## src/rtl/mem_access_unit_pkg.sv

```systemverilog
// Shared encodings for the memory access unit: request sizes and FSM states.
package mem_access_unit_pkg;

  localparam logic [1:0] SZ_BYTE = 2'd0;
  localparam logic [1:0] SZ_HALF = 2'd1;
  localparam logic [1:0] SZ_WORD = 2'd2;

  localparam logic [2:0] ST_IDLE = 3'd0;
  localparam logic [2:0] ST_RD   = 3'd1;
  localparam logic [2:0] ST_RDW  = 3'd2;
  localparam logic [2:0] ST_WR   = 3'd3;
  localparam logic [2:0] ST_RESP = 3'd4;

  // Size code 3 is handled exactly like a word access.
  function automatic logic isWordSize(input logic [1:0] size);
    return size[1];
  endfunction

endpackage

```

## src/rtl/mem_access_unit_lane.sv

```systemverilog
// lane_extract_merge: combinational load extension and read-modify-write lane merge
// for a 32-bit word, shared by the load return path and the sub-word store path.
module lane_extract_merge
  import mem_access_unit_pkg::*;
(
  input  logic [31:0] word_i,
  input  logic [1:0]  addr_lo_i,
  input  logic [1:0]  size_i,
  input  logic        uns_i,
  input  logic [31:0] wdata_i,
  output logic [31:0] load_o,
  output logic [31:0] merge_o
);

  logic [7:0]  byteLane;
  logic [15:0] halfLane;

  always_comb begin
    byteLane = word_i[{addr_lo_i, 3'b000} +: 8];
    halfLane = addr_lo_i[1] ? word_i[31:16] : word_i[15:0];
    load_o   = word_i;
    merge_o  = word_i;
    if (isWordSize(size_i)) begin
      merge_o = wdata_i;
    end else if (size_i == SZ_HALF) begin
      load_o = {{16{~uns_i & halfLane[15]}}, halfLane};
      merge_o[{addr_lo_i[1], 4'b0000} +: 16] = wdata_i[15:0];
    end else begin
      load_o = {{24{~uns_i & byteLane[7]}}, byteLane};
      merge_o[{addr_lo_i, 3'b000} +: 8] = wdata_i[7:0];
    end
  end

endmodule

```

## src/rtl/mem_access_unit.sv

```systemverilog
// Load/store unit driving a word-wide RAM; sub-word stores use read-modify-write.
// Optional MISALIGN_CHECK_EN: misaligned half/word requests are answered with resp_err.
module mem_access_unit
  import mem_access_unit_pkg::*;
#(
  parameter int ADDR_W = 10
) (
  input  logic              CLK,
  input  logic              rst,
  input  logic              req_valid,
  output logic              req_ready,
  input  logic              req_we,
  input  logic [1:0]        req_size,
  input  logic              req_unsigned,
  input  logic [31:0]       req_addr,
  input  logic [31:0]       req_wdata,
  output logic              resp_valid,
  output logic [31:0]       resp_rdata,
  output logic              resp_err,
  output logic              mem_en,
  output logic              mem_we,
  output logic [ADDR_W-1:0] mem_addr,
  output logic [31:0]       mem_wdata,
  input  logic [31:0]       mem_rdata
);

  logic [2:0]        state_q, state_d;
  logic              we_q, uns_q;
  logic [1:0]        size_q;
  logic [ADDR_W+1:0] addr_q;
  logic [31:0]       wdata_q, rword_q, rdata_q;
  logic [ADDR_W+1:0] reqAddrEff;
  logic [31:0]       laneWord, loadWord, mergeWord;
  logic              accept;
  logic              unusedAddrHi;

  assign unusedAddrHi = ^req_addr[31:ADDR_W+2];
  assign req_ready    = (state_q == ST_IDLE);
  assign accept       = req_valid & req_ready;

`ifdef MISALIGN_CHECK_EN
  logic misaligned;
  logic err_q;

  assign misaligned = isWordSize(req_size) ? (|req_addr[1:0])
                                           : ((req_size == SZ_HALF) & req_addr[0]);
  assign reqAddrEff = req_addr[ADDR_W+1:0];
  assign resp_err   = err_q;
`else
  // Without the checker, misaligned low bits are simply dropped.
  always_comb begin
    reqAddrEff = req_addr[ADDR_W+1:0];
    if (isWordSize(req_size)) begin
      reqAddrEff[1:0] = 2'b00;
    end else if (req_size == SZ_HALF) begin
      reqAddrEff[0] = 1'b0;
    end
  end
  assign resp_err = 1'b0;
`endif

  always_comb begin
    state_d = state_q;
    case (state_q)
      ST_IDLE: if (accept) state_d = (req_we && isWordSize(req_size)) ? ST_WR : ST_RD;
      ST_RD:   state_d = ST_RDW;
      ST_RDW:  state_d = we_q ? ST_WR : ST_RESP;
      ST_WR:   state_d = ST_RESP;
      ST_RESP: state_d = ST_IDLE;
      default: state_d = ST_IDLE;
    endcase
`ifdef MISALIGN_CHECK_EN
    if ((state_q == ST_IDLE) && accept && misaligned) state_d = ST_RESP;
`endif
  end

  // In RDW the fresh RAM word feeds extraction directly; in WR the captured copy is merged.
  assign laneWord = (state_q == ST_RDW) ? mem_rdata : rword_q;

  lane_extract_merge u_lane (
    .word_i   (laneWord),
    .addr_lo_i(addr_q[1:0]),
    .size_i   (size_q),
    .uns_i    (uns_q),
    .wdata_i  (wdata_q),
    .load_o   (loadWord),
    .merge_o  (mergeWord)
  );

  always_ff @(posedge CLK or posedge rst) begin
    if (rst) begin
      state_q <= ST_IDLE;
      we_q    <= 1'b0;
      uns_q   <= 1'b0;
      size_q  <= 2'b00;
      addr_q  <= '0;
      wdata_q <= '0;
      rword_q <= '0;
      rdata_q <= '0;
`ifdef MISALIGN_CHECK_EN
      err_q   <= 1'b0;
`endif
    end else begin
      state_q <= state_d;
      if (accept) begin
        we_q    <= req_we;
        uns_q   <= req_unsigned;
        size_q  <= req_size;
        addr_q  <= reqAddrEff;
        wdata_q <= req_wdata;
      end
      if (state_q == ST_RDW) rword_q <= mem_rdata;
      // Response data is only refreshed on entry to RESP so it holds between responses.
      if (state_d == ST_RESP) begin
        rdata_q <= ((state_q == ST_RDW) && !we_q) ? loadWord : 32'h0;
`ifdef MISALIGN_CHECK_EN
        err_q   <= (state_q == ST_IDLE);
`endif
      end
    end
  end

  assign resp_valid = (state_q == ST_RESP);
  assign resp_rdata = rdata_q;
  assign mem_en     = (state_q == ST_RD) || (state_q == ST_WR);
  assign mem_we     = (state_q == ST_WR);
  assign mem_addr   = addr_q[ADDR_W+1:2];
  assign mem_wdata  = (state_q == ST_WR) ? mergeWord : 32'h0;

endmodule
```

## config.mk

```make
export PLATFORM = ihp-sg13g2
export DESIGN_NAME = mem_access_unit
export DESIGN_NICKNAME = d
export VERILOG_FILES = /design/src/rtl/mem_access_unit_pkg.sv /design/src/rtl/mem_access_unit_lane.sv /design/src/rtl/mem_access_unit.sv
export SDC_FILE = /design/constraint.sdc
export NUM_CORES = 1
export LEC_CHECK = 0
export ABC_AREA = 1
export BUFFER_PORTS_ARGS = -buffer_cell sg13g2_buf_2
export CAP_MARGIN = 10
export CELL_PAD_IN_SITES_DETAIL_PLACEMENT = 1
export CELL_PAD_IN_SITES_GLOBAL_PLACEMENT = 1
export CORE_MARGIN = 35
export CORE_UTILIZATION = 45
export DETAILED_ROUTE_END_ITERATION = 7
export HOLD_SLACK_MARGIN = 0.12
export PLACE_DENSITY = 0.85
export SKIP_LAST_GASP = 1
export SLEW_MARGIN = 20
export SYNTH_ARGS = -nofsm -noshare
export SYNTH_HDL_FRONTEND = slang
export SYNTH_SLANG_ARGS = --single-unit
```

## constraint.sdc

```tcl
create_clock -name CLK -period 4 [get_ports CLK]
set_input_delay 0.4 -clock CLK [delete_from_list [all_inputs] [get_ports CLK]]
set_output_delay 0.4 -clock CLK [all_outputs]
set_load 0.02 [all_outputs]
```

==> summary.md, run 1 <==
| Metric | Value |
|---|---|
| Status | complete, but fails checks |
| Violated checks | fanout limit |
| TAP cells | 0 |
| Top cells by count, synth | nand2_1, dfrbpq_1, mux2_1 |
| Min Clock Period, post-route | 2.52 ns |
| Post-synth top area share | 52.0% |
| Initial Util | 46.2% |
| Reg2Reg Depth | 10 |
| Total Wirelength | 32700 um |
| DRT iter0 DRCs | 348 |
| HPWL after detailed placement | 26000 um |
| Cell taking the most area after synthesis | dfrbpq_1 |
| Cell Area, Synth | 0.0108 mm2 |
| Final RePlAce weighted congestion | 0.581 |
| Num CTS Buffers | 49 |
| Routed len/inst | 35.7 um |
| Fin util | 59.2% |
| CP Class | register to output port |
| Max Fclk | 397 MHz |
| Register area share after synthesis | 52.0% |
| Insertion delay to the later sink of the worst-skew pair | 0.37 ns |
| Largest net degree at the start of global routing | 17 |
| WP data required | 3.60 ns |
| Clock sinks | 115 |
| First-pass GRT wire length | 47700 um |
| Cells after Synth | 678 |
| Clock Skews | 0.0126 ns |
| Die Span Y | 225 um |
| Power density cells | 461 mW/mm2 |
| Worst reg-to-reg setup slack | 1.92 ns |
| Rel. slew slack | 79.4% |
| Ports | 182 |
| Hold path cells | 3 |
| Die Wd | 225 um |
| Hold crit path type | input pin to register |
| Post-route clock period utilization | 63.0% |
| H-tree depth | 5 |
| Yosys warns | 1 |
| Finished Layout Cells | 916 |
| Final Hold Slack | 0.218 ns |
| Arr. time, crit path | 2.12 ns |
| Overflow left after global routing | 0 |
| Port bufs | 160 |
| DRT Pass-1 Iters | 5 |
| CP Launch Point | state_q[2] |
| Post-CTS resize count | 0 |
| Worst slew pin tran | 0.516 ns |
| WHS Endpoint | addr_q[0] |
| Site Rows | 40 |
| Leakage Power | 609 nW |
| Diode count | 0 |
| FF+latch count, synth | 115 |
| Worst-path clk slew | 0.02 ns |
| Via density | 6.14 |
| FF-to-FF Start | state_q[2] |
| Hold_buf cts | 0 |
| Clock tree buffer depth | 3 |
| RSZ-0062 raised after global routing | false |
| Share of cells above drive strength 1 | 26.2% |
| Netlist cell types | 27 |
| Core area | 0.0234 mm2 |
| Area grow syn2layout | 28.0% |
| Mapped Nets | 781 |
| Via count | 5624 |
| Reg-to-Reg End | resp_rdata[28] |
| Setup TNS | 0 ns |
| Cell Count Post-Placement | 854 |
| DRC viols | 0 |
| CP max FO | 8 |
| Main synth FF type | dfrbpq_1 |
| Hold_sp | req_addr[0] |
| Nets@finish | 1008 |
| Critical Path Sink Type | output port |
| Post-route ant nets | 0 |
| Max-fanout violation count | 1 |
| Gr usage total | 8.46% |
| Tot Pwr | 0.00640 W |
| Root Driver | buf_8 |
| Maximum vdd drop | 11400 uV |
| Post-CTS Setup Inserts | 0 |
| Area contributors post-synth | dfrbpq_1, nand2_1, mux2_1 |
| Count leader, synth | nand2_1 |
| Crit start category | register |
| Final Slew Violations | 0 |
| Initial antenna violation count | 0 |
| Die footprint | 0.0507 mm2 |
| Max Cap Viol | 0 |
| Hold Violations, Final | 0 |
| Vias in the first global route | 5955 |
| Avg Cell Area, Syn | 16.0 um2 |
| Setup violators final | 0 |
| CTS tree | built |
[worst max-delay path, cell delays in order, from the launching register on]
cell	delay, ns
dfrbpq_1	0.22
nor2_2	0.11
nand2_2	0.14
buf_1	0.19
buf_1	0.18
buf_1	0.21
mux2_1	0.28
a221oi_1	0.12
nor3_1	0.16
buf_2	0.16
[logic make-up (layout without fill, tap and decap cells)]
| group | count (synthesis) | count (layout) | share of synthesized area [%] |
|---|---|---|---|
| other cells | 1 | 1 | 0.0670 |
| flops | 115 | 115 | 52.0 |
| simple gates | 291 | 291 | 21.1 |
| mux | 55 | 55 | 9.21 |
| buf+inv | 95 | 333 | 6.81 |
| compound gates | 121 | 121 | 10.8 |
[state kept, by name (all words and copies together) (netlist names)]
| register | flops |
|---|---|
| size_q | 2 |
| rword_q | 32 |
| addr_q | 12 |
| state_q | 3 |
| uns_q | 1 |
| resp_rdata | 32 |
| we_q | 1 |
| wdata_q | 32 |
[metrics by stage]
| stage | instance area (um2) | worst slack [ns] |
|---|---|---|
| after floorplan | 10800 | 1.42 |
| after global placement | 12300 | 1.92 |
| after detailed placement | 12300 | 1.88 |
| after CTS | 13900 | 1.47 |
| after global routing | 13900 | 1.32 |
| final | 13900 | 1.48 |
[cells in the final DEF, fill, tap and decap left out, drive strengths merged]
master,instances
mux2,55
a221oi,8
nor3,8
nor2b,3
nor2,41
dfrbpq,115
inv,59
tielo,1
a21o,3
o21ai,53
nand2,211
nand3,13
nand2b,14
a22oi,12
a21oi,45
buf,274
and3,1
[worst max-delay path by stage]
stage | to | slack (ns)
4_1_cts | mem_wdata[24] | 1.47
6_report | mem_wdata[24] | 1.48
3_3_place_gp | mem_wdata[24] | 1.92
2_1_floorplan | addr_q[0] | 1.42
5_1_grt | mem_wdata[27] | 1.32
3_5_place_dp | mem_wdata[24] | 1.88
[metal layers]
layer | up-vias | part of all wire (%) | global-route usage, % | wire length [um]
Metal1 | 2777 | - | - | -
Metal2 | 2665 | 50 | 19.7 | 16200
Metal3 | 180 | 47 | 14.4 | 15400
Metal4 | 2 | 3.4 | 0.210 | 1120
Metal5 | - | 0.037 | 0 | 12
[power breakdown]
part           total, W  internal, W  switching, W
clock           0.00167      0.00119      0.000475
combinational   0.00220     0.000798       0.00140
sequential      0.00254      0.00232      0.000211
total           0.00640      0.00432       0.00208
[final cells by class]
| cell class | count | area, um2 |
|---|---|---|
| clock buffer | 49 | 1500 |
| clock inverter | 13 | 70.8 |
| fill | 1563 | 9570 |
| inverter | 46 | 272 |
| multi-input combinational | 467 | 4460 |
| sequential | 115 | 5630 |
| tie | 1 | 7.26 |
| timing repair buffer | 225 | 1920 |
Power figures use the tool's default switching activity.
==> run 2: changes to the inputs <==
--- a/config.mk
+++ b/config.mk
@@ -5,16 +5,16 @@
 export SDC_FILE = /design/constraint.sdc
 export NUM_CORES = 1
 export LEC_CHECK = 0
-export ABC_AREA = 1
+export ABC_AREA = 0
 export BUFFER_PORTS_ARGS = -buffer_cell sg13g2_buf_2
 export CAP_MARGIN = 10
 export CELL_PAD_IN_SITES_DETAIL_PLACEMENT = 1
 export CELL_PAD_IN_SITES_GLOBAL_PLACEMENT = 1
 export CORE_MARGIN = 35
-export CORE_UTILIZATION = 45
+export CORE_UTILIZATION = 43
 export DETAILED_ROUTE_END_ITERATION = 7
 export HOLD_SLACK_MARGIN = 0.12
-export PLACE_DENSITY = 0.85
+export PLACE_DENSITY = 0.79
 export SKIP_LAST_GASP = 1
 export SLEW_MARGIN = 20
 export SYNTH_ARGS = -nofsm -noshare
==> constraint.sdc (replaced) <==
create_clock -name CLK -period 2.4 [get_ports CLK]
set_input_delay 0.24 -clock CLK [delete_from_list [all_inputs] [get_ports CLK]]
set_output_delay 0.24 -clock CLK [all_outputs]
set_load 0.02 [all_outputs]
==> run 2 against run 1 <==
The run still ends with fanout limit unresolved. Non-clock buffer count increased by 73. Core utilization grew 1.7 points. First-iteration DRC count up 35%. Die area increased by 4.6%. Worst hold slack worse by 0.086 ns. Sequential share of layout area shrank 3.3 points. Critical endpoint is now mem_wdata[0].
==> summary.md, run 2 <==
| Metric | Value |
|---|---|
| Status | complete, but fails checks |
| Violated checks | fanout limit |
| Post-CTS Setup Inserts | 0 |
| Leakage Power | 652 nW |
| Crit path cell chain | nor2b_2 -> nand2b_2 -> buf_2 -> buf_1 -> buf_1 -> mux2_1 -> nor2_1 -> nor3_1 -> buf_2 |
| Clock tree buffer depth | 3 |
| TAP cells | 0 |
| Vias in the first global route | 6308 |
| Initial Util | 44.6% |
| Root Driver | buf_8 |
| CP max FO | 8 |
| Hold crit path type | input pin to register |
| WHS Endpoint | resp_rdata[20] |
| Port bufs | 160 |
| Maximum vdd drop | 7290 uV |
| Max incr delay on CP | 0.22 ns |
| Max-fanout violation count | 1 |
| # fillers | 1512 |
| FF-to-FF Start | state_q[0] |
| Die Span Y | 230 um |
| Share of cells above drive strength 1 | 25.7% |
| Max Cap Viol | 0 |
| Min Clock Period, post-route | 2.22 ns |
| Worst-path clk slew | 0.03 ns |
| Post-CTS resize count | 0 |
| Slowest CP cell | dfrbpq_1 |
| Routed Metal3 length | 16800 um |
| Diode count | 0 |
| Main synth FF type | dfrbpq_1 |
| Final Slew Violations | 0 |
| Hold_sp | mem_rdata[20] |
| FF+latch area | 0.00563 mm2 |
| Total buffers and inverters traversed by the critical path | 4 |
| Hold_buf cts | 68 |
| Core area | 0.0248 mm2 |
| CTS tree | built |
| Setup TNS | 0 ns |
| Nets@finish | 976 |
| Hold Violations, Final | 0 |
| Max Fclk | 450 MHz |
| Area grow syn2layout | 36.4% |
| Metal2 Wirelength | 18900 um |
| First-pass GRT wire length | 53300 um |
| Reg2Reg Depth | 7 |
| Insertion delay to the later sink of the worst-skew pair | 0.37 ns |
| Yosys warns | 1 |
| Ports | 182 |
| Reg-to-Reg End | addr_q[0] |
| Top cells by count, synth | dfrbpq_1, mux2_1, o21ai_1 |
| Hold path cells | 3 |
| Arr. time, crit path | 1.98 ns |
| Worst reg-to-reg setup slack | 0.65 ns |
| Mapped Nets | 686 |
| Total Wirelength | 37200 um |
| Commonest non-fill, non-tap cell in the layout | buf_2 |
| Die Wd | 230 um |
| H-tree depth | 5 |
| Post-route clock period utilization | 92.6% |
| Area contributors post-synth | dfrbpq_1, mux2_1, a22oi_1 |
| Setup violators final | 0 |
| Post-route ant nets | 0 |
| DRC viols | 0 |
| Avg Cell Area, Syn | 19.0 um2 |
| Largest net degree at the start of global routing | 17 |
| Crit start category | register |
| Cell Area, Synth | 0.0111 mm2 |
| Via count | 5975 |
| Cell taking the most area after synthesis | dfrbpq_1 |
| Overflow left after global routing | 0 |
| Routed len/inst | 42.1 um |
| Via density | 6.76 |
| RSZ-0062 raised after global routing | false |
| DRT Pass-1 Iters | 6 |
| Multi-input gate area | 0.00473 mm2 |
| WP data required | 2.16 ns |
| Clock Skews | 0.00695 ns |
| Final RePlAce weighted congestion | 0.591 |
| Count leader, synth | dfrbpq_1 |
| Post-synth top area share | 51.0% |
| Critical Path Sink Type | output port |
| Most frequent cells in the layout | buf_2, dfrbpq_1, mux2_1, dlygate4sd3_1, buf_1 |
| Gr usage total | 9.27% |
| Worst slew pin tran | 0.555 ns |
| Num CTS Buffers | 49 |
| Cells after Synth | 583 |
| Rel. slew slack | 77.9% |
| Initial antenna violation count | 0 |
| Power density cells | 702 mW/mm2 |
| Placed cell areas | 0.0124 mm2 |
| Die footprint | 0.0531 mm2 |
| HPWL after detailed placement | 25900 um |
| Design area | 0.0151 mm2 |
| Netlist cell types | 32 |
| DR WL Metal4 | 1490 um |
| DRT iter0 DRCs | 469 |
| Clock sinks | 115 |
| FF+latch count, synth | 115 |
| Register area share after synthesis | 51.0% |
| CP Class | register to output port |
| CP top delay family | buffers and inverters |
| Site Rows | 41 |
[run 2: cell count changes after synthesis, moves of 16 or more]
cell / previous run / this run
a21oi_1: 45 / 26
a22oi_1: 12 / 56
and2_1: 0 / 17
inv_1: 40 / 7
mux2_1: 55 / 83
nand2_1: 194 / 47
nand2_2: 17 / 1
[run 2: layout make-up]
type | instances | area share, %
Inverter | 10 | 0.409
Clock inverter | 13 | 0.469
Clock buffer | 49 | 9.97
Sequential cell | 115 | 37.4
Tie cell | 1 | 0.0481
Multi-Input combinational cell | 398 | 31.4
Timing Repair Buffer | 298 | 20.4
[run 2: how the worst max path moves through the flow]
stage / from / slack [ns] / depth (start not counted) / end
after floorplan: rst / 0.94 / 1 / addr_q[0]
after global placement: state_q[1] / 0.70 / 9 / mem_wdata[4]
after detailed placement: state_q[1] / 0.62 / 8 / mem_wdata[22]
after CTS: state_q[1] / 0.17 / 9 / mem_wdata[0]
after global routing: state_q[1] / 0.05 / 9 / mem_wdata[0]
final: state_q[1] / 0.18 / 9 / mem_wdata[0]
[run 2: through the flow]
step                instances  total power (W)  util (%)  worst slack [ns]  hold slack (ns)
global route              884           0.0110      60.9            0.0461            0.127
global placement          754          0.00738      50.0             0.700            0.280
finish                    884           0.0106      60.9             0.177            0.133
floorplan                 583          0.00658         -             0.944            0.291
detailed placement        754          0.00754      50.0             0.616            0.296
CTS                       884           0.0104      60.9             0.171            0.122
[run 2: power breakdown]
part	internal, W	switching (W)
logic	0.00148	0.00199
clock network	0.00199	0.000842
registers	0.00383	0.000459
[run 2: worst register-to-register path, delay by kind of cell (launching register included)]
kind                   cells  stage delay [ns]
AOI/OAI and AO/OA          1             0.07
buffers and inverters      3             0.80
DFF                        1             0.18
and+or+nand+nor            3             0.58
[run 2: per-layer routing]
metal,part of all wire [%],vias up,GRT usage [%]
Metal5,0,-,0
Metal4,4.0,0,0.313
Metal3,45,233,14.9
Metal2,51,2925,22.7
Metal1,-,2817,-
[run 2: cell families (layout without fill, tap and decap cells)]
logic type / Yosys count / count (layout) / share of synthesized area, %
AO/OA/AOI/OAI: 161 / 161 / 15.1
buffers and inverters: 69 / 370 / 6.17
flip-flops: 115 / 115 / 51.0
multiplexers: 92 / 92 / 16.7
other: 1 / 1 / 0.0657
AND/OR/NAND/NOR: 145 / 145 / 11.0
==> run 3: changes to the inputs <==
--- a/config.mk
+++ b/config.mk
@@ -11,10 +11,10 @@
 export CELL_PAD_IN_SITES_DETAIL_PLACEMENT = 1
 export CELL_PAD_IN_SITES_GLOBAL_PLACEMENT = 1
 export CORE_MARGIN = 35
-export CORE_UTILIZATION = 43
+export CORE_UTILIZATION = 46
 export DETAILED_ROUTE_END_ITERATION = 7
 export HOLD_SLACK_MARGIN = 0.12
-export PLACE_DENSITY = 0.79
+export PLACE_DENSITY = 0.84
 export SKIP_LAST_GASP = 1
 export SLEW_MARGIN = 20
 export SYNTH_ARGS = -nofsm -noshare
==> constraint.sdc (replaced) <==
create_clock -name CLK -period 2.6 [get_ports CLK]
set_input_delay 0.26 -clock CLK [delete_from_list [all_inputs] [get_ports CLK]]
set_output_delay 0.26 -clock CLK [all_outputs]
set_load 0.02 [all_outputs]
==> run 3 against run 2 <==
The run still ends with fanout limit unresolved. Worst hold slack gained 0.012 ns. Non-clock buffer count fell by 8. Clock power down 7.4%. Global-route usage rose by 0.15 points. Critical path type unchanged. Highest routed layer unchanged.
==> summary.md, run 3 (synthesized netlist as in run 2, its figures left out) <==
| Metric | Value |
|---|---|
| Die Span Y | 225 um |
| Crit path cell chain | nor2b_2 -> nand2b_2 -> buf_1 -> buf_1 -> mux2_1 -> a22oi_1 -> o21ai_1 -> buf_2 |
| Status | complete, but fails checks |
| Die footprint | 0.0506 mm2 |
| Area grow syn2layout | 35.4% |
| DR WL Metal4 | 1780 um |
| Power density cells | 655 mW/mm2 |
| Vias in the first global route | 6118 |
| Hold_sp | mem_rdata[7] |
| Overflow left after global routing | 0 |
| WHS Endpoint | rword_q[7] |
| Final Slew Violations | 0 |
| CP Launch Point | state_q[1] |
| Crit start category | register |
| Worst reg-to-reg setup slack | 0.77 ns |
| Via density | 6.83 |
| CP Class | register to output port |
| Routed Metal3 length | 16500 um |
| Hold crit path type | input pin to register |
| Via count | 5981 |
| Clock Skews | 0.0112 ns |
| TAP cells | 0 |
| Hold path cells | 2 |
| Setup TNS | 0 ns |
| Core area | 0.0234 mm2 |
| Max Used Layer | Metal4 |
| DRT Pass-1 Iters | 5 |
| Nets@finish | 968 |
| Design area | 0.0150 mm2 |
| DRT iter0 DRCs | 371 |
| Metal2 Wirelength | 18800 um |
| Port bufs | 160 |
| Initial Util | 47.3% |
| Reg-to-Reg End | resp_rdata[19] |
| Gr usage total | 9.41% |
| Max incr delay on CP | 0.26 ns |
| Largest net degree at the start of global routing | 17 |
| Crit-path most repeated cell | buf_1 |
| Post-route ant nets | 0 |
| Clock tree buffer depth | 3 |
| H-tree depth | 5 |
| Post-CTS Setup Inserts | 0 |
| Root Driver | buf_8 |
| Commonest non-fill, non-tap cell in the layout | buf_2 |
| Ports | 182 |
| Slowest CP cell | mux2_1 |
| Min Clock Period, post-route | 2.22 ns |
| FF-to-FF Start | state_q[1] |
| Rel. slew slack | 77.4% |
| WP data required | 2.34 ns |
| Leakage Power | 569 nW |
| First-pass GRT wire length | 52500 um |
| Diode count | 0 |
| Die Wd | 225 um |
| FF+latch area | 0.00563 mm2 |
| Violated checks | fanout limit |
| Post-route clock period utilization | 85.5% |
| Most frequent cells in the layout | buf_2, dfrbpq_1, mux2_1, buf_1, dlygate4sd3_1 |
| Total buffers and inverters traversed by the critical path | 3 |
| Fin util | 64.0% |
| Multi-input gate area | 0.00473 mm2 |
| CP top delay family | buffers and inverters |
| CP max FO | 8 |
| Maximum vdd drop | 7390 uV |
| Hold_buf cts | 58 |
| Max Fclk | 450 MHz |
| Worst slew pin tran | 0.567 ns |
| Post-CTS resize count | 0 |
| Routed len/inst | 42.4 um |
| HPWL after detailed placement | 25400 um |
| Insertion delay to the later sink of the worst-skew pair | 0.38 ns |
| Clock sinks | 115 |
| Num CTS Buffers | 49 |
| Setup violators final | 0 |
| RSZ-0062 raised after global routing | false |
| Site Rows | 40 |
| Initial antenna violation count | 1 |
| # fillers | 1410 |
| CTS tree | built |
| Reg2Reg Depth | 8 |
| DRC viols | 0 |
| Hold Violations, Final | 0 |
| Critical Path Sink Type | output port |
| Total Wirelength | 37100 um |
| Max-fanout violation count | 1 |
| Final RePlAce weighted congestion | 0.583 |
| Placed cell areas | 0.0124 mm2 |
| Worst-path clk slew | 0.02 ns |
| Max Cap Viol | 0 |
| Arr. time, crit path | 1.96 ns |
| Share of cells above drive strength 1 | 25.6% |
[run 3: cell types whose count changed in the layout (fill, tap and decap cells not counted)]
cell	change
buf_2	-2
dlygate4sd3_1	-6
inv_1	+1
inv_2	-1
[run 3: cell type report]
class                      instances  share of cell area [%]
inverter                          10                   0.400
multi-input combinational        398                    31.6
sequential                       115                    37.6
timing repair buffer             290                    19.8
clock buffer                      49                    10.1
tie                                1                  0.0485
clock inverter                    13                   0.473
[run 3: worst register-to-register path, stage delays in order, from the launching register on]
cell and delay, ns:
dfrbpq_1 0.21, nor2b_2 0.12, nand2b_2 0.05, buf_1 0.20, buf_1 0.29, mux4_1 0.32, a22oi_1 0.17, buf_1 0.21
a22oi_1 0.12
[run 3: how the worst max path moves through the flow]
| stage | endpoint | depth (start not counted) |
|---|---|---|
| 2_1_floorplan | addr_q[0] | 1 |
| 3_3_place_gp | resp_rdata[19] | 8 |
| 3_5_place_dp | resp_rdata[19] | 8 |
| 4_1_cts | mem_wdata[12] | 8 |
| 5_1_grt | mem_wdata[12] | 8 |
| 6_report | mem_wdata[12] | 8 |
[run 3: per-stage QoR]
step / total power, W / setup slack (ns) / instances / hold slack, ns
2_1_floorplan: 0.00609 / 0.160 / 583 / 0.291
3_3_place_gp: 0.00680 / 0.908 / 752 / 0.282
3_5_place_dp: 0.00694 / 0.832 / 752 / 0.297
4_1_cts: 0.00964 / 0.432 / 872 / 0.121
5_1_grt: 0.0102 / 0.268 / 876 / 0.131
6_report: 0.00980 / 0.376 / 876 / 0.145
[run 3: power breakdown]
| group | internal, W | switching [W] |
|---|---|---|
| combinational | 0.00136 | 0.00187 |
| sequential | 0.00354 | 0.000419 |
| clock | 0.00184 | 0.000778 |
[run 3: layer usage]
layer	up-vias	track usage, %
Metal1	2799	-
Metal2	2938	23.0
Metal3	244	14.8
Metal4	0	0.648
Metal5	-	0
